This design was run with a modified .lib file in place of the original IHP SG13G2 PDK's. Gate delays, capacitances and power were changed (see the excerpt below), so these are not the results of the original IHP SG13G2. The PDK's .lef, .gds and wire RC files are unchanged.

`src/rtl/fp_alu_issue_ctrl.sv`:
```
// rtl/fp_alu_issue_ctrl.sv - command FIFO, issue sequencer and result capture around a combinational FP ALU
//
// Commands are queued in a small FIFO and handed to the ALU one at a time.
// The ALU operands are held stable for SETTLE_CYCLES cycles so the deep
// mul/div paths have settled before the result and flags are captured.
// Illegal opcodes never reach the ALU and return a zero result with the
// illegal flag set. Flag vectors are ordered {illegal, exc, ovf, unf}.

module fp_alu_issue_ctrl #(
    parameter int FIFO_DEPTH    = 4,
    parameter int SETTLE_CYCLES = 4,
    parameter int TAG_W         = 4
) (
    input  logic             clk,
    input  logic             rst_n,
    input  logic             cmd_valid,
    output logic             cmd_ready,
    input  logic [3:0]       cmd_op,
    input  logic [31:0]      cmd_a,
    input  logic [31:0]      cmd_b,
    input  logic [TAG_W-1:0] cmd_tag,
    output logic [31:0]      alu_a,
    output logic [31:0]      alu_b,
    output logic [3:0]       alu_op,
    input  logic [31:0]      alu_result,
    input  logic             alu_exc,
    input  logic             alu_ovf,
    input  logic             alu_unf,
    output logic             res_valid,
    input  logic             res_ready,
    output logic [31:0]      res_data,
    output logic [3:0]       res_flags,
    output logic [TAG_W-1:0] res_tag,
    output logic [3:0]       sticky_flags,
    input  logic             flag_clear
);

    localparam int AW    = $clog2(FIFO_DEPTH);
    localparam int CW    = (SETTLE_CYCLES > 1) ? $clog2(SETTLE_CYCLES) : 1;
    localparam int ENT_W = 4 + 32 + 32 + TAG_W;
    localparam logic [CW-1:0] CNT_LAST = CW'(SETTLE_CYCLES - 1);

    typedef enum logic [1:0] {
        S_IDLE,
        S_ISSUE,
        S_ILLEGAL,
        S_HOLD
    } state_t;

    // FIFO storage and pointers; the extra pointer bit separates full from empty
    logic [ENT_W-1:0] r_fifo_mem [FIFO_DEPTH];
    logic [AW:0]      r_wr_ptr;
    logic [AW:0]      r_rd_ptr;

    logic             w_empty;
    logic             w_full;
    logic             w_push;
    logic             w_pop;
    logic [ENT_W-1:0] w_head;
    logic [3:0]       w_head_op;
    logic [31:0]      w_head_a;
    logic [31:0]      w_head_b;
    logic [TAG_W-1:0] w_head_tag;
    logic             w_head_legal;

    // Sequencer state and registered outputs
    state_t           r_state;
    logic [CW-1:0]    r_cnt;
    logic [TAG_W-1:0] r_cur_tag;
    logic [31:0]      r_alu_a;
    logic [31:0]      r_alu_b;
    logic [3:0]       r_alu_op;
    logic             r_res_valid;
    logic [31:0]      r_res_data;
    logic [3:0]       r_res_flags;
    logic [TAG_W-1:0] r_res_tag;
    logic [3:0]       r_sticky;

    logic             w_issue_last;
    logic             w_capture;
    logic [3:0]       w_new_flags;

    assign w_empty = (r_wr_ptr == r_rd_ptr);
    assign w_full  = (r_wr_ptr[AW] != r_rd_ptr[AW]) &&
                     (r_wr_ptr[AW-1:0] == r_rd_ptr[AW-1:0]);

    // Held low while in reset so nothing is offered to an upstream that is also resetting
    assign cmd_ready = rst_n && !w_full;
    assign w_push    = cmd_valid && cmd_ready;
    assign w_pop     = (r_state == S_IDLE) && !w_empty;

    assign w_head       = r_fifo_mem[r_rd_ptr[AW-1:0]];
    assign w_head_op    = w_head[ENT_W-1 -: 4];
    assign w_head_a     = w_head[TAG_W+63 -: 32];
    assign w_head_b     = w_head[TAG_W+31 -: 32];
    assign w_head_tag   = w_head[TAG_W-1:0];
    assign w_head_legal = (w_head_op >= 4'd1) && (w_head_op <= 4'd11);

    assign w_issue_last = (r_state == S_ISSUE) && (r_cnt == CNT_LAST);
    assign w_capture    = w_issue_last || (r_state == S_ILLEGAL);
    assign w_new_flags  = (r_state == S_ILLEGAL) ? 4'b1000
                                                 : {1'b0, alu_exc, alu_ovf, alu_unf};

    // FIFO pointer update; push and pop may coincide
    always_ff @(posedge clk) begin
        if (!rst_n) begin
            r_wr_ptr <= '0;
            r_rd_ptr <= '0;
        end else begin
            if (w_push) begin
                r_wr_ptr <= r_wr_ptr + 1'b1;
            end
            if (w_pop) begin
                r_rd_ptr <= r_rd_ptr + 1'b1;
            end
        end
    end

    // FIFO payload write; contents are don't-care until the pointers say otherwise
    always_ff @(posedge clk) begin
        if (w_push) begin
            r_fifo_mem[r_wr_ptr[AW-1:0]] <= {cmd_op, cmd_a, cmd_b, cmd_tag};
        end
    end

    // Issue FSM: pop, hold ALU inputs for the settle window, capture, wait for consumer
    always_ff @(posedge clk) begin
        if (!rst_n) begin
            r_state     <= S_IDLE;
            r_cnt       <= '0;
            r_cur_tag   <= '0;
            r_alu_a     <= '0;
            r_alu_b     <= '0;
            r_alu_op    <= '0;
            r_res_valid <= 1'b0;
            r_res_data  <= '0;
            r_res_flags <= '0;
            r_res_tag   <= '0;
        end else begin
            case (r_state)
                S_IDLE: begin
                    if (!w_empty) begin
                        r_cur_tag <= w_head_tag;
                        r_cnt     <= '0;
                        if (w_head_legal) begin
                            r_alu_a  <= w_head_a;
                            r_alu_b  <= w_head_b;
                            r_alu_op <= w_head_op;
                            r_state  <= S_ISSUE;
                        end else begin
                            r_state  <= S_ILLEGAL;
                        end
                    end
                end
                S_ISSUE: begin
                    if (w_issue_last) begin
                        r_res_data  <= alu_result;
                        r_res_flags <= w_new_flags;
                        r_res_tag   <= r_cur_tag;
                        r_res_valid <= 1'b1;
                        r_alu_op    <= '0;
                        r_alu_a     <= '0;
                        r_alu_b     <= '0;
                        r_state     <= S_HOLD;
                    end else begin
                        r_cnt <= r_cnt + 1'b1;
                    end
                end
                S_ILLEGAL: begin
                    r_res_data  <= '0;
                    r_res_flags <= w_new_flags;
                    r_res_tag   <= r_cur_tag;
                    r_res_valid <= 1'b1;
                    r_state     <= S_HOLD;
                end
                S_HOLD: begin
                    if (res_ready) begin
                        r_res_valid <= 1'b0;
                        r_state     <= S_IDLE;
                    end
                end
                default: begin
                    r_state <= S_IDLE;
                end
            endcase
        end
    end

    // Sticky flags; a capture on the clearing edge survives the clear
    always_ff @(posedge clk) begin
        if (!rst_n) begin
            r_sticky <= '0;
        end else if (w_capture && flag_clear) begin
            r_sticky <= w_new_flags;
        end else if (flag_clear) begin
            r_sticky <= '0;
        end else if (w_capture) begin
            r_sticky <= r_sticky | w_new_flags;
        end
    end

    assign alu_a        = r_alu_a;
    assign alu_b        = r_alu_b;
    assign alu_op       = r_alu_op;
    assign res_valid    = r_res_valid;
    assign res_data     = r_res_data;
    assign res_flags    = r_res_flags;
    assign res_tag      = r_res_tag;
    assign sticky_flags = r_sticky;

endmodule

```
`config.mk`:
```
export PLATFORM = ihp-sg13g2
export DESIGN_NAME = fp_alu_issue_ctrl
export DESIGN_NICKNAME = d
export VERILOG_FILES = /design/src/rtl/fp_alu_issue_ctrl.sv
export SDC_FILE = /design/constraint.sdc
export NUM_CORES = 1
export LEC_CHECK = 0
export BUFFER_PORTS_ARGS = -buffer_cell sg13g2_buf_2
export CAP_MARGIN = 15
export CORE_AREA = 20 20 312 315
export CTS_CLUSTER_SIZE = 4
export DETAILED_ROUTE_END_ITERATION = 16
export DIE_AREA = 0 0 332 335
export GPL_TIMING_DRIVEN = 0
export LIB_FILES = /design/modified/sg13g2_stdcell_typ_1p20V_25C.lib
export PLACE_DENSITY = 0.58
export SLEW_MARGIN = 40
export SYNTH_ARGS = -nofsm -noshare
export SYNTH_HDL_FRONTEND = slang
export SYNTH_SLANG_ARGS = --single-unit
```
`constraint.sdc`:
```
create_clock -name clk -period 1.8 [get_ports clk]
set_input_delay 0.36 -clock clk [delete_from_list [all_inputs] [get_ports clk]]
set_output_delay 0.36 -clock clk [all_outputs]
set_load 0.005 [all_outputs]
```
`ihp-sg13g2_excerpts/config.mk`:
```
# From ihp-sg13g2/config.mk (excerpt)
# A value set with ?= is a default, which the design's own settings replace.
export DONT_USE_CELLS += \
sg13g2_lgcp_1 \
sg13g2_sighold \
sg13g2_slgcp_1 \
sg13g2_dfrbp_2
export IO_PLACER_V ?= Metal2
export IO_PLACER_H ?= Metal3
export CORE_MARGIN ?= 17.5
export PLACE_DENSITY ?= 0.65
export MIN_ROUTING_LAYER    ?= Metal2
export MAX_ROUTING_LAYER    ?= Metal5
```
`ihp-sg13g2_excerpts/tech.lef`:
```
# From ihp-sg13g2/lef/sg13g2_tech.lef (excerpt)
LAYER Metal1
  TYPE ROUTING ;
  DIRECTION HORIZONTAL ;
  PITCH 0.42 ;
  WIDTH 0.16 ;
END Metal1
LAYER Metal2
  TYPE ROUTING ;
  DIRECTION VERTICAL ;
  PITCH 0.48 ;
  WIDTH 0.20 ;
END Metal2
LAYER Metal3
  TYPE ROUTING ;
  DIRECTION HORIZONTAL ;
  PITCH 0.42 ;
  WIDTH 0.20 ;
END Metal3
LAYER Metal4
  TYPE ROUTING ;
  DIRECTION VERTICAL ;
  PITCH 0.48 ;
  WIDTH 0.20 ;
END Metal4
LAYER Metal5
  TYPE ROUTING ;
  DIRECTION HORIZONTAL ;
  PITCH 0.42 ;
  WIDTH 0.20 ;
END Metal5
# From ihp-sg13g2/lef/sg13g2_stdcell.lef (excerpt)
SITE CoreSite
  CLASS CORE ;
  SIZE 0.48 BY 3.78 ;
END CoreSite
```
`ihp-sg13g2_excerpts/setRC.tcl`:
```
# From ihp-sg13g2/setRC.tcl (excerpt)
# kohm/um and pF/um, for estimates until the routed wires are extracted.
set_layer_rc -layer Metal2 -resistance 2.53519E-03 -capacitance 1.69121E-04
set_layer_rc -layer Metal3 -resistance 1.54329E-03 -capacitance 1.82832E-04
set_layer_rc -layer Metal4 -resistance 6.31424E-04 -capacitance 1.66454E-04
set_layer_rc -layer Metal5 -resistance 6.84051E-04 -capacitance 8.57431E-05
set_wire_rc -signal -resistance 2.07259E-03 -capacitance 1.73072E-04
set_wire_rc -clock -resistance 2.48603E-03 -capacitance 1.44812E-04
```
`ihp-sg13g2_excerpts/modified/cells.lib`:
```
/* Modified .lib (not the original IHP SG13G2 values) */
/* Excerpt of the modified library that the flow read. It holds, for a selection of cell families,
   the type with the most total area after synthesis of run 1. Some cells of the worst setup path
   after synthesis of run 1 are included. Some of that path's arcs have their delay table, with only
   the index points near the path's slews and loads. Where several tables fit an arc's edges, the
   slowest sets its delay; tables that set no delay on this path are left out. The other tables are
   samples, cut to their first index points. Everything else is left out. */
/* /design/modified/sg13g2_stdcell_typ_1p20V_25C.lib (modified) */
library (sg13g2_stdcell_typ_1p20V_25C) {
  delay_model : table_lookup;
  capacitive_load_unit (1,pf);
  leakage_power_unit : "1pW";
  time_unit : "1ns";
  voltage_unit : "1V";
  nom_voltage : 1.2;
  power_lut_template (POWER_7x7ds1) {
    variable_1 : input_transition_time;
    variable_2 : total_output_net_capacitance;
  }
  lu_table_template (TIMING_DELAY_7x7ds1) {
    variable_1 : input_net_transition;
    variable_2 : total_output_net_capacitance;
  }
  power_lut_template (passive_POWER_7x1ds1) {
    variable_1 : input_transition_time;
  }
  cell (sg13g2_a21o_1) {
    area : 12.7008;
    cell_leakage_power : 308.677;
    pin (X) {
      direction : "output";
      function : "((A1*A2)+B1)";
      timing () {
        related_pin : "B1";
        timing_sense : positive_unate;
        timing_type : combinational;
        when : "(A1 * !A2)";
        cell_fall (TIMING_DELAY_7x7ds1) {
          index_1 ("0.0186, 0.0966");
          index_2 ("0.001, 0.0234, 0.039");
          values ( \
            "0.0685066, 0.117612, 0.144933", \
            "0.093138, 0.142527, 0.170089" \
          );
        }
      }
    }
    pin (A1) {
      direction : "input";
      capacitance : 0.00369591;
    }
    pin (A2) {
      direction : "input";
      capacitance : 0.00381798;
    }
    pin (B1) {
      direction : "input";
      capacitance : 0.00357902;
    }
  }
  cell (sg13g2_and2_1) {
    area : 9.072;
    cell_leakage_power : 188.526;
    pin (X) {
      direction : "output";
      function : "(A*B)";
      timing () {
        related_pin : "B";
        timing_sense : positive_unate;
        timing_type : combinational;
        cell_fall (TIMING_DELAY_7x7ds1) {
          index_1 ("0.0186, 0.0966");
          index_2 ("0.001, 0.0234");
          values ( \
            "0.0743482, 0.142738", \
            "0.117813, 0.187571" \
          );
        }
      }
    }
    pin (A) {
      direction : "input";
      capacitance : 0.00305107;
    }
    pin (B) {
      direction : "input";
      capacitance : 0.00304334;
    }
  }
  cell (sg13g2_buf_1) {
    area : 7.2576;
    pin (X) {
      direction : "output";
      function : "A";
      timing () {
        related_pin : "A";
        timing_sense : positive_unate;
        timing_type : combinational;
        cell_rise (TIMING_DELAY_7x7ds1) {
          index_1 ("0.0186, 0.0966");
          index_2 ("0.0648, 0.108, 0.18");
          values ( \
            "0.276983, 0.421163, 0.661462", \
            "0.317628, 0.462029, 0.702211" \
          );
        }
      }
    }
    pin (A) {
      direction : "input";
      capacitance : 0.00251236;
    }
  }
  cell (sg13g2_buf_16) {
    area : 45.36;
    cell_leakage_power : 2618.39;
    pin (X) {
      direction : "output";
      function : "A";
      internal_power () {
        related_pin : "A";
        rise_power (POWER_7x7ds1) {
          index_1 ("0.0186, 0.0966, 0.174");
          index_2 ("0.001, 0.3744, 0.624");
          values ( \
            "0.129648, 0.144277, 0.145252", \
            "0.127609, 0.137763, 0.141133", \
            "0.129686, 0.135538, 0.136546" \
          );
        }
      }
    }
    pin (A) {
      direction : "input";
      capacitance : 0.0189254;
    }
  }
  cell (sg13g2_dfrbpq_1) {
    area : 48.9888;
    cell_leakage_power : 581.988;
    pin (Q) {
      direction : "output";
      function : "IQ";
      timing () {
        related_pin : "CLK";
        timing_sense : non_unate;
        timing_type : rising_edge;
        cell_rise (TIMING_DELAY_7x7ds1) {
          index_1 ("0.0186, 0.0966");
          index_2 ("0.001, 0.0234, 0.039");
          values ( \
            "0.128176, 0.181676, 0.217195", \
            "0.158984, 0.212956, 0.24857" \
          );
        }
      }
    }
    pin (CLK) {
      direction : "input";
      capacitance : 0.00288047;
      internal_power () {
        rise_power (passive_POWER_7x1ds1) {
          index_1 ("0.0186, 0.0966");
          values ( \
            "0.0108259, 0.0104473" \
          );
        }
      }
    }
    pin (D) {
      direction : "input";
      capacitance : 0.0014764;
    }
    pin (RESET_B) {
      direction : "input";
      capacitance : 0.00529013;
    }
    ff (IQ,IQN) {
      clear : "RESET_B'";
      clocked_on : "CLK";
      next_state : "D";
    }
  }
  cell (sg13g2_inv_1) {
    area : 5.4432;
    cell_leakage_power : 58.593;
    pin (Y) {
      direction : "output";
      function : "!(A)";
      timing () {
        related_pin : "A";
        timing_sense : negative_unate;
        timing_type : combinational;
        cell_rise (TIMING_DELAY_7x7ds1) {
          index_1 ("0.0186, 0.0966, 0.174");
          index_2 ("0.001, 0.0234");
          values ( \
            "0.0164518, 0.0679175", \
            "0.0318667, 0.101903", \
            "0.0395674, 0.128824" \
          );
        }
      }
    }
    pin (A) {
      direction : "input";
      capacitance : 0.00298215;
    }
  }
  cell (sg13g2_mux2_1) {
    area : 18.144;
    cell_leakage_power : 236.485;
    pin (X) {
      direction : "output";
      function : "(!S*A0)+(S*A1)";
      internal_power () {
        related_pin : "S";
        rise_power (POWER_7x7ds1) {
          index_1 ("0.0186, 0.0966, 0.174");
          index_2 ("0.001, 0.0234, 0.039");
          values ( \
            "0.0135244, 0.0140915, 0.0141325", \
            "0.0133883, 0.0139266, 0.0140136", \
            "0.0133418, 0.0137746, 0.0138664" \
          );
        }
      }
    }
    pin (A0) {
      direction : "input";
      capacitance : 0.00347569;
    }
    pin (A1) {
      direction : "input";
      capacitance : 0.00360576;
    }
    pin (S) {
      direction : "input";
      capacitance : 0.00631289;
    }
  }
  cell (sg13g2_mux4_1) {
    area : 38.1024;
    pin (X) {
      direction : "output";
      function : "(A0*(!S0*!S1))+(A1*(S0*!S1))+(A2*(!S0*S1))+(A3*(S0*S1))";
      timing () {
        related_pin : "S0";
        timing_sense : negative_unate;
        timing_type : combinational;
        when : "(A2 * !A3 * S1)";
        cell_fall (TIMING_DELAY_7x7ds1) {
          index_1 ("0.3294, 0.6408");
          index_2 ("0.001, 0.0234");
          values ( \
            "0.391839, 0.498131", \
            "0.465127, 0.571773" \
          );
        }
      }
    }
    pin (A0) {
      direction : "input";
      capacitance : 0.003478;
    }
    pin (A1) {
      direction : "input";
      capacitance : 0.00344968;
    }
    pin (A2) {
      direction : "input";
      capacitance : 0.00347631;
    }
    pin (A3) {
      direction : "input";
      capacitance : 0.00355351;
    }
    pin (S0) {
      direction : "input";
      capacitance : 0.010311;
    }
    pin (S1) {
      direction : "input";
      capacitance : 0.00627256;
    }
  }
  cell (sg13g2_nand2_1) {
    area : 7.2576;
    cell_leakage_power : 138.118;
    pin (Y) {
      direction : "output";
      function : "!(A*B)";
      timing () {
        related_pin : "A";
        timing_sense : negative_unate;
        timing_type : combinational;
        cell_rise (TIMING_DELAY_7x7ds1) {
          index_1 ("0.0186, 0.0966");
          index_2 ("0.001, 0.0234, 0.039");
          values ( \
            "0.0274888, 0.105101, 0.157416", \
            "0.0528838, 0.156711, 0.210892" \
          );
        }
      }
    }
    pin (A) {
      direction : "input";
      capacitance : 0.0041846;
    }
    pin (B) {
      direction : "input";
      capacitance : 0.00431827;
    }
  }
  cell (sg13g2_nor2_1) {
    area : 7.2576;
    cell_leakage_power : 105.313;
    pin (Y) {
      direction : "output";
      function : "!(A+B)";
      timing () {
        related_pin : "A";
        timing_sense : negative_unate;
        timing_type : combinational;
        cell_rise (TIMING_DELAY_7x7ds1) {
          index_1 ("0.0186, 0.0966, 0.174");
          index_2 ("0.001, 0.0234, 0.039");
          values ( \
            "0.049918, 0.205771, 0.312608", \
            "0.0780766, 0.242808, 0.350004", \
            "0.0933769, 0.275123, 0.383687" \
          );
        }
      }
    }
    pin (A) {
      direction : "input";
      capacitance : 0.00440899;
    }
    pin (B) {
      direction : "input";
      capacitance : 0.00423264;
    }
  }
  cell (sg13g2_o21ai_1) {
    area : 9.072;
    cell_leakage_power : 227.952;
    pin (Y) {
      direction : "output";
      function : "!((A1+A2)*B1)";
      timing () {
        related_pin : "A1";
        timing_sense : negative_unate;
        timing_type : combinational;
        cell_rise (TIMING_DELAY_7x7ds1) {
          index_1 ("0.0186, 0.0966");
          index_2 ("0.001, 0.0234");
          values ( \
            "0.0855571, 0.286243", \
            "0.122046, 0.327721" \
          );
        }
      }
    }
    pin (A1) {
      direction : "input";
      capacitance : 0.00488875;
    }
    pin (A2) {
      direction : "input";
      capacitance : 0.00484387;
    }
    pin (B1) {
      direction : "input";
      capacitance : 0.00465396;
    }
  }
  cell (sg13g2_or4_2) {
    area : 16.3296;
    cell_leakage_power : 195.598;
    pin (X) {
      direction : "output";
      function : "(A+B+C+D)";
      timing () {
        related_pin : "A";
        timing_sense : positive_unate;
        timing_type : combinational;
        cell_rise (TIMING_DELAY_7x7ds1) {
          index_1 ("0.0186, 0.0966, 0.174");
          index_2 ("0.001, 0.0468, 0.078");
          values ( \
            "0.073052, 0.144137, 0.185831", \
            "0.115713, 0.187033, 0.228693", \
            "0.146769, 0.219781, 0.261171" \
          );
        }
      }
    }
    pin (A) {
      direction : "input";
      capacitance : 0.00292743;
    }
    pin (B) {
      direction : "input";
      capacitance : 0.00284445;
    }
    pin (C) {
      direction : "input";
      capacitance : 0.00280839;
    }
    pin (D) {
      direction : "input";
      capacitance : 0.00271099;
    }
  }
  cell (sg13g2_tiehi) {
    area : 7.2576;
    cell_leakage_power : 73.7439;
    pin (L_HI) {
      direction : "output";
      function : "1";
    }
  }
  cell (sg13g2_xor2_1) {
    area : 14.5152;
    cell_leakage_power : 314.189;
    pin (X) {
      direction : "output";
      function : "(A^B)";
      timing () {
        related_pin : "A";
        timing_sense : non_unate;
        timing_type : combinational;
        cell_rise (TIMING_DELAY_7x7ds1) {
          index_1 ("0.0186, 0.0966");
          index_2 ("0.001, 0.0234");
          values ( \
            "0.0557899, 0.181134", \
            "0.0829726, 0.212579" \
          );
        }
      }
    }
    pin (A) {
      direction : "input";
      capacitance : 0.00551546;
    }
    pin (B) {
      direction : "input";
      capacitance : 0.00493019;
    }
  }
}
```
(results with the modified .lib)
# The excerpt's cells in the synthesized netlist of run 1
synth_cell_usage:
  columns: ["lib_cell", "count", "area_um2"]
  rows:
  - ["dfrbpq_1", 417, 20428.3]
  - ["mux2_1", 288, 5225.5]
  - ["mux4_1", 72, 2743.4]
  - ["buf_16", 24, 1088.6]
  - ["a21o_1", 66, 838.3]
  - ["and2_1", 72, 653.2]
  - ["nand2_1", 53, 384.7]
  - ["buf_1", 29, 210.5]
  - ["nor2_1", 22, 159.7]
  - ["o21ai_1", 8, 72.6]
  - ["xor2_1", 5, 72.6]
  - ["inv_1", 5, 27.2]
  - ["or4_2", 1, 16.3]
  - ["tiehi", 1, 7.3]
  - ["other types (20)", 154, 1868.6]
  - ["all cells", 1217, 33796.6]

# Slew, load and delay along the worst setup path after synthesis of run 1
# OpenSTA, ideal clock, no wires.
synth_launch:
  path_type: "reg-to-reg"
  launch_clock_arrival_ns: 0.0000
synth_arcs:
  columns: ["lib_cell", "arc", "edges", "input_slew_ns", "fanout", "output_load_pF", "cell_delay_ns"]
  rows:
  - ["dfrbpq_1", "CLK to Q", "rise to rise", 0.0000, 1, 0.0192, 0.1643]
  - ["buf_16", "A to X", "rise to rise", 0.0715, 9, 0.0786, 0.1164]
  - ["buf_16", "A to X", "rise to rise", 0.0425, 10, 0.1038, 0.1056]
  - ["buf_1", "A to X", "rise to rise", 0.0484, 10, 0.1229, 0.4865]
  - ["mux4_1", "S0 to X", "rise to fall", 0.6063, 1, 0.0030, 0.4664]
  - ["and2_1", "B to X", "fall to fall", 0.0687, 1, 0.0035, 0.1100]
  - ["a21o_1", "B1 to X", "fall to fall", 0.0289, 1, 0.0015, 0.0728]
synth_capture:
  arrival_time_ns: 1.5220
  required_time_ns: 1.7041
  slack_ns: 0.1821

(results with the modified .lib)
==> results of run 1 <==
stage by stage:
step	TNS, ns	instances	area [um2]
after floorplan	0	1633	36820
after global placement	-2.238	1857	38850
after detailed placement	-351.60	1939	39440
after CTS	-4.180	2101	46690
after global routing	-8.129	2129	47180
final	-1.765	2129	47180
cells in the mapped netlist, drive strengths merged:
| master | n |
|---|---|
| a22oi | 6 |
| nor2b | 2 |
| and2 | 72 |
| and4 | 1 |
| nor4 | 4 |
| nand2 | 54 |
| nor2 | 22 |
| buf | 89 |
| inv | 5 |
| or4 | 2 |
| a21oi | 48 |
| xor2 | 5 |
| and3 | 2 |
| mux2 | 288 |
| nand3 | 41 |
| nand3b | 1 |
| or2 | 1 |
| o21ai | 8 |
| mux4 | 72 |
| a221oi | 3 |
| a21o | 66 |
| xnor2 | 4 |
| tiehi | 1 |
| nand4 | 2 |
| nand2b | 1 |
| dfrbpq | 417 |
path summary, 6_finish.rpt:
kind                  startpoint      endpoint  cells past startpoint
setup / recovery        register      alu_a[5]                     11
hold / removal    alu_result[10]  res_data[10]                      3
setup reg to reg        register      alu_a[5]                     11
hold reg to reg        alu_b[17]     alu_b[17]                      1
kinds of logic after synthesis:
logic type	after synthesis	share of synthesized area
flip-flops	417	0.6044
multiplexers	360	0.2358
AND/OR/NAND/NOR	205	0.05320
AO/OA/AOI/OAI	131	0.04321
buffers and inverters	94	0.05927
XOR/XNOR	9	0.003865
other	1	0.0002147
final cells by class:
cell class,count,area (um2),share of cell area
Tie cell,417,3026,0.06414
Buffer,84,1918,0.04065
Inverter,5,27.22,0.0005768
Clock inverter,2,12.70,0.0002692
Timing Repair Buffer,370,4529,0.09599
Clock buffer,129,5851,0.1240
Multi-Input combinational cell,705,11380,0.2411
Sequential cell,417,20440,0.4332
state kept, by name, indices dropped and copies added, names as in the netlist, named ones only:
signal and count:
alu_b 32, alu_a 32, alu_op 4, res_tag 4, res_flags 4, r_cnt 2, r_wr_ptr 3, r_state 2
sticky_flags 4, r_cur_tag 4, r_rd_ptr 3, res_valid 1, r_fifo_mem 288, res_data 32
per-layer routing:
metal,part of all wire,routed length (um),vias to the layer above
Metal5,0,0,-
Metal4,0.011,729,0
Metal3,0.47,31880,81
Metal2,0.52,35160,5166
Metal1,-,-,6258
what timing repair did:
item	CTS	global route
resized for setup	185	33
pin swaps	30	5
endpoints found under the hold margin	0	0
gates cloned	0	0
setup endpoints to repair	374	237
setup buffers	36	28
cells in the final DEF (no fill, tap or decap):
cell type / synthesis / final
xnor2_1: 4 / 4
tiehi: 1 / 417
nand2_2: 1 / 1
a22oi_1: 6 / 6
buf_2: 10 / 245
buf_1: 29 / 94
inv_2: 0 / 1
buf_16: 24 / 175
xor2_1: 5 / 5
inv_1: 5 / 6
nor2b_1: 2 / 1
and2_1: 72 / 65
a21oi_1: 47 / 47
or2_2: 0 / 1
and3_1: 2 / 2
buf_4: 3 / 19
dfrbpq_2: 0 / 7
dfrbpq_1: 417 / 410
or4_1: 1 / 1
a21o_1: 66 / 66
and2_2: 0 / 7
o21ai_1: 8 / 8
nor4_1: 1 / 1
and4_1: 1 / 1
a21oi_2: 1 / 1
nor2_1: 22 / 22
buf_8: 23 / 50
or4_2: 1 / 1
nand3b_1: 1 / 1
nand2b_1: 1 / 1
nand2_1: 53 / 53
mux4_1: 72 / 72
a221oi_1: 3 / 3
mux2_1: 288 / 288
nand4_1: 2 / 2
nor2b_2: 0 / 1
nand3_1: 41 / 41
nor4_2: 3 / 3
power by group:
part / internal, W / switching, W / total, W
Combinational: 0.00688 / 0.00267 / 0.00955
Sequential: 0.0161 / 0.00107 / 0.0171
Clock: 0.0183 / 0.00397 / 0.0223
worst reg2reg max path, delay by kind of cell, from the launching register on:
kind | cells | stage delay (ns)
and+or+nand+nor | 3 | 0.44
buffers and inverters | 6 | 0.77
DFF | 1 | 0.18
AOI/OAI and AO/OA | 1 | 0.05
muxes | 1 | 0.34
==> impl_results.md, run 1 <==
- Run status: finished with violations
- Failing checks: fanout limit, setup timing
- # setup viols final: 57
- Total gr overflow: 0
- Pre-CTS setup slack: -1.707 ns
- Clock Tree Buf Depth: 3
- Global-route wire length before repair: 100.8 mm
- Fillcell total: approximately 4200
- Delay of the slowest critical-path stage: 0.34 ns
- Crit Path Max Fanout: 8
- Setup crit end kind: register
- Max-fanout violation count: 1
- Die area: 0.1112 mm2
- CP required: roughly 2.1 ns
- Initial DRC count: 327
- Grt Metal2 use: 0.1894
- Worst path slowest cell: mux4_1
- Clock latency on the worst-skew pair: 0.45 ns
- R2r setup slk: -0.07 ns
- Busiest grt layer: Metal2
- Vias: about 12000
- Antenna viol nets, final: 0
- Delay-heaviest family, CP: buffers and inverters
- Cell-by-cell trace of the critical path: buf_16 -> mux4_1 -> buf_1 -> and2_2 -> nor4_2 -> buf_8 -> buf_1 -> buf_16 -> buf_16 -> and2_1 -> a21o_1
- Drt drc: 0
- Slew Limit Fails: 0
- Clock root buffer: buf_16
- Critical path class: reg -> reg
- Die X: 332 um
- H-tree Lvls: 4
- Sequential area share after synthesis: 0.6044
- Gpl congestion: 0.5904
- Initial antenna violation count: 0
- Power, Total: 0.04894 W
- Wire per inst: 31.83 um
- Port Buffers: ~220
- Hold/Removal Path Class: in -> reg
- First-pass iteration count of the detailed router: 4
- Total CTS buffers: about 120
- CTS tree: built
- Syn. warnings: 1
- Largest net degree at the start of global routing: 17
- Cts hold-fix bufs: 0
- Max Clock Skew: 0.01993 ns
- Antenna Cells: 0
- Final Critical Period: 1.868 ns
- Clock Sinks: 417
- Clock-pin slew on the worst setup and hold paths: 0.03 ns
- Vias per inst: between 5 and 6
- Synth area leader: dfrbpq_1
- Pwr/cell area: around 1000 mW/mm2
- Tap Count: 0
- Synthesized area: about 0.034 mm2
- Peak VDD IR: approximately 41 mV
- Layout Area Growth over Synthesis: 39.60%
- Gr usage total: 0.08048
- RSZ-0062 raised after global routing: true
- Number of global-route vias before repair: 12910
- Slew HR: 0.8228
- Final core utilization: 0.5555
- FP Rows: 77
- Synth Area per Inst: approximately 28 um2
- DP HPWL: 50.30 mm
- Tcrit/Tclk final: 1.038
- Post-synth cell types: 34
- Achievable Freq: 535.4 MHz
- Yosys top cell area share: 0.6044
- GRT Metal4 Usage: 0
- Worst-Margin Slew: about 0.44 ns
- Die Ht: 335 um
- Final wirelength: 67.77 mm
- Hold Fails Final Rpt: 0
- Top post-synthesis cells by area: dfrbpq_1 (60%), mux2_1 (15%), mux4_1 (8.1%)
- Final Net Count: between 2000 and 2500
- Max cap viols: 0
- Leakage Power: between 3000 and 4000 nW
- Core region area: 0.08494 mm2
- Hold WS: ~0.10 ns
- CP arrival: ~2.2 ns
- Crit path buf inv count: 6
- Top Ports: 226
- Most used cell, CP: buf_16
- Share of cells above drive strength 1: 0.2405
- Final setup margin: -0.06785 ns
- Post-Syn Instances: 1217
- Yosys reg bits: 417
- Initial core utilization: 0.3979
- CP Launch Type: register
- Metal3 Usage GRT: 0.1375
(Power assumes the default switching activity.)
==> inputs of run 2 (changes only) <==
--- a/config.mk
+++ b/config.mk
@@ -5,15 +5,16 @@
 export SDC_FILE = /design/constraint.sdc
 export NUM_CORES = 1
 export LEC_CHECK = 0
+export ABC_AREA = 1
 export BUFFER_PORTS_ARGS = -buffer_cell sg13g2_buf_2
 export CAP_MARGIN = 15
-export CORE_AREA = 20 20 312 315
+export CORE_AREA = 20 20 323 326
 export CTS_CLUSTER_SIZE = 4
 export DETAILED_ROUTE_END_ITERATION = 16
-export DIE_AREA = 0 0 332 335
+export DIE_AREA = 0 0 343 346
 export GPL_TIMING_DRIVEN = 0
 export LIB_FILES = /design/modified/sg13g2_stdcell_typ_1p20V_25C.lib
-export PLACE_DENSITY = 0.58
+export PLACE_DENSITY = 0.57
 export SLEW_MARGIN = 40
 export SYNTH_ARGS = -nofsm -noshare
 export SYNTH_HDL_FRONTEND = slang
(results with the modified .lib)
==> run 2 against run 1 <==
Against the previous run: the run ends with fanout limit unresolved; highest routed layer is now Metal5; count of clock-buffer cells in the layout stayed put; routed wire length rose by 32%; first-iteration DRC count increased by 140%; largest power group unchanged; synthesized area up 7.7%; critical path type unchanged; combinational power shrank 4.6%; global-route usage grew 1.7 points; synthesized cell count increased by 81%.
==> impl_results.md, run 2 <==
- Pwr/cell area: 935.9 mW/mm2 (was 1037 mW/mm2)
- Initial core utilization: 0.3979 (about the same)
- Leakage Power: 4021 nW (was 3758 nW)
- Crit Path Max Fanout: 8 (unchanged)
- Antenna Cells: 0 (unchanged)
- FP Rows: 80 (was 77)
- CP arrival: 2.07 ns (was 2.21 ns)
- Gr usage total: 0.09748 (was 0.08048)
- Commonest non-fill, non-tap cell in the layout: a21oi_1 (was tiehi)
- Clock latency on the worst-skew pair: 0.46 ns (was 0.45 ns)
- Ys flop type: dfrbpq_1 (unchanged)
- Vias per inst: 5.385 (was 5.404)
- Final Net Count: 3284 (was 2234)
- Sequential area share after synthesis: 0.5614 (was 0.6044)
- Total CTS buffers: 122 (unchanged)
- CTS tree: built (unchanged)
- Pre-CTS setup slack: -1.156 ns (was -1.707 ns)
- Gpl congestion: 0.5019 (was 0.5904)
- Post-synth cell types: 25 (was 34)
- H-tree Lvls: 4 (unchanged)
- Vias: 17120 (was 11510)
- Initial antenna violation count: 1 (was 0)
- Clock Sinks: 417 (unchanged)
- Top Ports: 226 (unchanged)
- Area fraction in and, or, nand and nor cells after synthesis: 0.1349 (was 0.05320)
- Peak VDD IR: 34.97 mV (was 40.93 mV)
- Placement Cell Area: 0.04252 mm2 (was 0.03944 mm2)
- Failing checks: fanout limit (was fanout limit, setup timing)
- Run status: finished with violations (unchanged)
- Hold WS: 0.09617 ns (was 0.1044 ns)
- Global-route wire length before repair: 131.6 mm (was 100.8 mm)
- Routed wl Metal3: 40.21 mm (was 31.88 mm)
- Hold Fails Final Rpt: 0 (unchanged)
- Largest family of logic cells by synthesized area: compound AO/OA/AOI/OAI gates (was multiplexers)
- Clock-pin slew on the worst setup and hold paths: 0.03 ns (about the same)
- Final instance area: 0.05027 mm2 (was 0.04718 mm2)
- Compound-gate portion of the synthesized area: 0.1865 (was 0.04321)
- DP HPWL: 68.99 mm (was 50.30 mm)
- Layout Area Growth over Synthesis: 38.15% (was 39.60%)
- Drt drc: 0 (unchanged)
- Max cap viols: 0 (unchanged)
- Yosys top cell area share: 0.5614 (was 0.6044)
- Initial DRC count: 795 (was 327)
- Critical path class: reg -> reg (unchanged)
- Synth area leader: dfrbpq_1 (unchanged)
- Die X: 343 um (was 332 um)
- Largest net degree at the start of global routing: 17 (unchanged)
- Top post-synthesis cells by area: dfrbpq_1 (56%), a21oi_1 (15%), nand2_1 (5.4%) (was dfrbpq_1 (60%), mux2_1 (15%), mux4_1 (8.1%))
- Final setup margin: 0.09052 ns (was -0.06785 ns)
- Tcrit/Tclk final: 0.9497 (was 1.038)
- Clock Tree Buf Depth: 3 (unchanged)
- RSZ-0062 raised after global routing: true (unchanged)
- Clock root buffer: buf_16 (unchanged)
- Die Ht: 346 um (was 335 um)
- Post-Syn Instances: 2205 (was 1217)
- Fillcell total: 5102 (was 4233)
- DR WL Metal4: 2.302 mm (was 729 um)
- Achievable Freq: 585.0 MHz (was 535.4 MHz)
- CP Launch Type: register (unchanged)
- Total gr overflow: 0 (unchanged)
- Most common cell in the netlist: a21oi_1 (was dfrbpq_1)
- Final Critical Period: 1.709 ns (was 1.868 ns)
- Max FFs per register: 288 (unchanged)
- Setup crit end kind: register (unchanged)
- Yosys reg bits: 417 (unchanged)
- Max-fanout violation count: 1 (unchanged)
- Synthesized area: 0.03639 mm2 (was 0.03380 mm2)
- CP required: 2.16 ns (was 2.14 ns)
- Port Buffers: 225 (was 224)
- Metal2 WL: 47.19 mm (was 35.16 mm)
- Number of global-route vias before repair: 17700 (was 12910)
- Max Clock Skew: 0.02597 ns (was 0.01993 ns)
- Final wirelength: 89.71 mm (was 67.77 mm)
- Worst-Margin Slew: 0.3477 ns (was 0.4444 ns)
- Die area: 0.1187 mm2 (was 0.1112 mm2)
- Tap Count: 0 (unchanged)
- # setup viols final: 0 (was 57)
- Hold/Removal Path Class: in -> reg (unchanged)
- First-pass iteration count of the detailed router: 5 (was 4)
- Share of cells above drive strength 1: 0.2211 (was 0.2405)
- DR top layer: Metal5 (was Metal4)
- XOR/XNOR Fraction of Synth Area: 0.002393 (was 0.003865)
- Slew HR: 0.8613 (was 0.8228)
- Core region area: 0.09145 mm2 (was 0.08494 mm2)
- Synth Area per Inst: 16.50 um2 (was 27.77 um2)
- Syn. warnings: 1 (unchanged)
- Slew Limit Fails: 0 (unchanged)
- Most frequent cells in the layout: a21oi_1 (616), tiehi (417), dfrbpq_1 (416), buf_2 (324), nor2_1 (268) (was tiehi (417), dfrbpq_1 (410), mux2_1 (288), buf_2 (245), buf_16 (175))
- Wire per inst: 28.22 um (was 31.83 um)
- Synth top cells by count: a21oi_1 (620), dfrbpq_1 (417), nand2_1 (271) (was dfrbpq_1 (417), mux2_1 (288), and2_1 (72), mux4_1 (72), a21o_1 (66))
- Antenna viol nets, final: 0 (unchanged)
- Post-synthesis mux area share: 0 (was 0.2358)
run 2: cell count changes in the layout (fill, tap and decap cells not counted), sizes merged, moves of 5 or more:
cell	change
mux4	-72
dlygate4sd3	+28
and2	-72
o21ai	+97
a21o	-64
inv	+235
nor2b	+5
nor2	+320
a21oi	+576
nand2	+224
mux2	-288
buf	+111
nand3	-39
run 2: what timing repair did:
item	CTS	global route
pin swaps	4	9
resized for setup	138	112
hold buffers	0	28
setup endpoints to repair	328	330
endpoints found under the hold margin	0	39
setup buffers	12	17
run 2: cell type report:
| type | instances | area (um2) | share of cell area |
|---|---|---|---|
| buffer | 163 | 2876 | 0.05720 |
| clock buffer | 129 | 5851 | 0.1164 |
| clock inverter | 2 | 12.70 | 0.0002526 |
| inverter | 240 | 1328 | 0.02642 |
| multi-input combinational | 1381 | 11850 | 0.2357 |
| sequential | 417 | 20430 | 0.4064 |
| tie | 417 | 3026 | 0.06020 |
| timing repair buffer | 430 | 4901 | 0.09748 |
run 2: through the flow:
step | instances | util | TNS [ns] | power (W)
finish | 3179 | 0.5498 | 0 | 0.04705
global route | 3179 | 0.5498 | -0.1514 | 0.04848
CTS | 3135 | 0.5364 | 0 | 0.04661
detailed placement | 2993 | 0.4649 | -150.80 | 0.02369
global placement | 2846 | 0.4533 | -5.518 | 0.02309
floorplan | 2621 | - | 0 | 0.02074
run 2: routing by layer:
layer	GRT usage	vias up
Metal5	0	-
Metal4	0.00003528	2
Metal3	0.1607	300
Metal2	0.2359	7791
Metal1	-	9025
run 2: kinds of logic (layout without fill, tap and decap cells):
family,Yosys count,count (layout)
DFF,417,417
buffers and inverters,406,964
AOI/OAI and AO/OA,742,742
xor gates and xnor gates,6,6
other,1,417
and+or+nand+nor,633,633
run 2: path summary, 6_finish.rpt:
path | startpoint | endpoint | slack (ns) | cells after the start
max | register | alu_b[14] | 0.09 | 9
min | rst_n | r_cnt[0] | 0.1 | 3
max reg2reg | register | alu_b[14] | 0.09 | 9
min reg2reg | r_fifo_mem[1][46] | r_fifo_mem[1][46] | 0.24 | 2
run 2: worst max-delay path, stage by stage (launching register included):
cell,delay (ns)
dfrbpq_2,0.18
buf_4,0.14
buf_8,0.12
buf_2,0.18
buf_2,0.18
buf_1,0.33
o21ai_1,0.19
a21oi_1,0.13
nand2_1,0.11
a21oi_1,0.06
run 2: power breakdown:
| part | switching [W] | internal (W) |
|---|---|---|
| Combinational | 0.00429 | 0.00482 |
| Sequential | 0.000774 | 0.0148 |
| Clock | 0.00408 | 0.0183 |
| Total | 0.00915 | 0.0379 |
==> inputs of run 3 (changes only) <==
--- a/config.mk
+++ b/config.mk
@@ -8,13 +8,15 @@
 export ABC_AREA = 1
 export BUFFER_PORTS_ARGS = -buffer_cell sg13g2_buf_2
 export CAP_MARGIN = 15
-export CORE_AREA = 20 20 323 326
+export CELL_PAD_IN_SITES_DETAIL_PLACEMENT = 2
+export CELL_PAD_IN_SITES_GLOBAL_PLACEMENT = 2
+export CORE_AREA = 20 20 327 330
 export CTS_CLUSTER_SIZE = 4
 export DETAILED_ROUTE_END_ITERATION = 16
-export DIE_AREA = 0 0 343 346
+export DIE_AREA = 0 0 347 350
 export GPL_TIMING_DRIVEN = 0
 export LIB_FILES = /design/modified/sg13g2_stdcell_typ_1p20V_25C.lib
-export PLACE_DENSITY = 0.57
+export PLACE_DENSITY = 0.79
 export SLEW_MARGIN = 40
 export SYNTH_ARGS = -nofsm -noshare
 export SYNTH_HDL_FRONTEND = slang
(results with the modified .lib)
==> run 3 against run 2 <==
Against the previous run: the run still ends with fanout limit unresolved; design area fell by 0.53%; via count grew 2.0%; critical path depth up 5; sequential power is essentially flat; highest routed layer unchanged.
==> impl_results.md, run 3 (synthesis results as in run 2) <==
- DR WL Metal4: 1.624 mm (was 2.302 mm)
- Final setup margin: 0.06234 ns (was 0.09052 ns)
- Gpl congestion: 0.5188 (was 0.5019)
- R2r setup slk: 0.06 ns (was 0.09 ns)
- CP arrival: 2.08 ns (was 2.07 ns)
- Pwr/cell area: 958.1 mW/mm2 (was 935.9 mW/mm2)
- Total gr overflow: 0 (unchanged)
- Share of cells above drive strength 1: 0.2277 (was 0.2211)
- CTS tree: built (unchanged)
- Core region area: 0.09391 mm2 (was 0.09145 mm2)
- CP required: 2.14 ns (was 2.16 ns)
- Final instance area: 0.05001 mm2 (was 0.05027 mm2)
- Hold/Removal Path Class: in -> reg (unchanged)
- FP Rows: 81 (was 80)
- Tap Count: 0 (unchanged)
- Fillcell total: 5739 (was 5102)
- Commonest non-fill, non-tap cell in the layout: a21oi_1 (unchanged)
- H-tree Lvls: 4 (unchanged)
- Delay of the slowest critical-path stage: 0.18 ns (was 0.33 ns)
- Initial DRC count: 703 (was 795)
- Final Critical Period: 1.738 ns (was 1.709 ns)
- Crit path buf inv count: 9 (was 5)
- Drt drc: 0 (unchanged)
- Slew Limit Fails: 0 (unchanged)
- Delay-heaviest family, CP: buffers and inverters (unchanged)
- Max FFs per register: 288 (unchanged)
- Placement Cell Area: 0.04252 mm2 (unchanged)
- Gr usage total: 0.1123 (was 0.09748)
- Clock root buffer: buf_16 (unchanged)
- Crit Path Max Fanout: 8 (unchanged)
- DP HPWL: 79.71 mm (was 68.99 mm)
- Final Net Count: 3262 (was 3284)
- Worst path slowest cell: buf_2 (was buf_1)
- First-pass iteration count of the detailed router: 4 (was 5)
- Peak VDD IR: 54.42 mV (was 34.97 mV)
- Die X: 347 um (was 343 um)
- Max-fanout violation count: 1 (unchanged)
- Failing checks: fanout limit (unchanged)
- Slew HR: 0.8444 (was 0.8613)
- Global-route wire length before repair: 154.8 mm (was 131.6 mm)
- # setup viols final: 0 (unchanged)
- Initial antenna violation count: 1 (unchanged)
- Critical path class: reg -> reg (unchanged)
- CP Launch Type: register (unchanged)
- Critical path depth: 14 (was 9)
- Cell-by-cell trace of the critical path: buf_8 -> inv_1 -> nor2_2 -> buf_8 -> nand2_2 -> inv_1 -> buf_8 -> buf_4 -> nor2_1 -> buf_4 -> buf_4 -> buf_2 -> nand2_1 -> a21oi_1 (was buf_4 -> buf_8 -> buf_2 -> buf_2 -> buf_1 -> o21ai_1 -> a21oi_1 -> nand2_1 -> a21oi_1)
- Vias per inst: 5.532 (was 5.385)
- Vias: 17470 (was 17120)
- Final wirelength: 106.0 mm (was 89.71 mm)
- Wire per inst: 33.56 um (was 28.22 um)
- Top Ports: 226 (unchanged)
- RSZ-0062 raised after global routing: true (unchanged)
- Run status: finished with violations (unchanged)
- Clock latency on the worst-skew pair: 0.46 ns (about the same)
- Layout Area Growth over Synthesis: 37.42% (was 38.15%)
- Reg2reg end: res_data[15] (was alu_b[14])
- Hold_sp: cmd_a[3] (was rst_n)
- Number of global-route vias before repair: 19290 (was 17700)
- Initial core utilization: 0.3875 (was 0.3979)
- Post-Place Cells: 2993 (unchanged)
- Hold Fails Final Rpt: 0 (unchanged)
- Fin cells: 3157 (was 3179)
- Hold depth: 3 (unchanged)
- Most frequent cells in the layout: a21oi_1 (608), tiehi (417), dfrbpq_1 (415), buf_2 (321), nor2_1 (268) (was a21oi_1 (616), tiehi (417), dfrbpq_1 (416), buf_2 (324), nor2_1 (268))
- Hold EP: r_fifo_mem[1][39] (was r_cnt[0])
- Max Clock Skew: 0.01718 ns (was 0.02597 ns)
- Antenna Cells: 0 (unchanged)
- Clock-pin slew on the worst setup and hold paths: 0.03 ns (about the same)
- Pre-CTS setup slack: -1.189 ns (was -1.156 ns)
- Largest net degree at the start of global routing: 17 (unchanged)
- Die area: 0.1215 mm2 (was 0.1187 mm2)
- Tcrit/Tclk final: 0.9654 (was 0.9497)
- Setup crit end kind: register (unchanged)
- Max cap viols: 0 (unchanged)
- Metal2 WL: 58.94 mm (was 47.19 mm)
- Worst reg2reg path depth: 14 (was 9)
- Routed wl Metal3: 45.25 mm (was 40.21 mm)
- Worst R2R Start: r_state[0]
- Antenna viol nets, final: 0 (unchanged)
- Port Buffers: 225 (unchanged)
- Cts hold-fix bufs: 0 (unchanged)
- Worst-Margin Slew: 0.3902 ns (was 0.3477 ns)
- Achievable Freq: 575.5 MHz (was 585.0 MHz)
- Total CTS buffers: 122 (unchanged)
- Die Ht: 350 um (was 346 um)
- Leakage Power: 4175 nW (was 4021 nW)
- Clock Sinks: 417 (unchanged)
- Clock Tree Buf Depth: 3 (unchanged)
run 3: cell types whose count changed in the layout (fill, tap and decap cells not counted), moves of 3 or more:
cell / delta
buf_8: -11
nand2_2: +13
buf_2: -3
nand2_1: -13
buf_4: +3
a21oi_1: -8
a21oi_2: +8
dlygate4sd3_1: -28
buf_16: +5
buf_1: +12
run 3: metrics by stage:
step	hold slack (ns)	utilization	setup TNS (ns)	power, W
6_report	0.1039	0.5325	0	0.04791
5_1_grt	0.009863	0.5325	-2.003	0.04932
4_1_cts	0.02938	0.5240	0	0.04732
3_5_place_dp	0.2324	0.4527	-147.10	0.02395
3_3_place_gp	0.2284	0.4414	-6.275	0.02316
2_1_floorplan	0.2212	-	0	0.02074
run 3: tightest hold or removal path, delay by kind of cell:
family                 cells  cell delay (ns)
and+or+nand+nor            1             0.05
AOI/OAI and AO/OA          1             0.03
buffers and inverters      1             0.07
run 3: worst max path at each step:
stage | end | slack [ns] | startpoint
after detailed placement | alu_a[20] | -1.19 | register
after global routing | alu_a[22] | -0.08 | r_state[0]
after CTS | alu_a[12] | 0.006 | rst_n
final | res_data[15] | 0.06 | r_state[0]
after global placement | alu_a[12] | -0.19 | rst_n
after floorplan | r_fifo_mem[0][68] | 0.43 | r_wr_ptr[0]
run 3: repair_timing:
action,in CTS,in global routing
gates resized for setup,148,111
setup endpoints to repair,314,283
pin swaps,6,19
setup buffers,21,18
run 3: area by class of cell:
cell class | instances | area (um2) | share of cell area
clock inverter | 2 | 12.70 | 0.0002540
clock buffer | 129 | 5851 | 0.1170
tie | 417 | 3026 | 0.06052
timing repair buffer | 409 | 4491 | 0.08980
sequential | 417 | 20430 | 0.4086
buffer | 162 | 2899 | 0.05798
inverter | 240 | 1355 | 0.02710
multi-input combinational | 1381 | 11940 | 0.2387
run 3: per-layer routing:
layer | up-vias | part of all wire | track usage
Metal5 | - | 0.0014 | 0.0005565
Metal4 | 2 | 0.015 | 0.001292
Metal3 | 177 | 0.43 | 0.1761
Metal2 | 8287 | 0.56 | 0.2826
Metal1 | 8999 | - | -
run 3: power by group:
part | switching [W] | internal [W]
clock network | 0.00416 | 0.0183
logic | 0.00475 | 0.00509
registers | 0.000818 | 0.0148
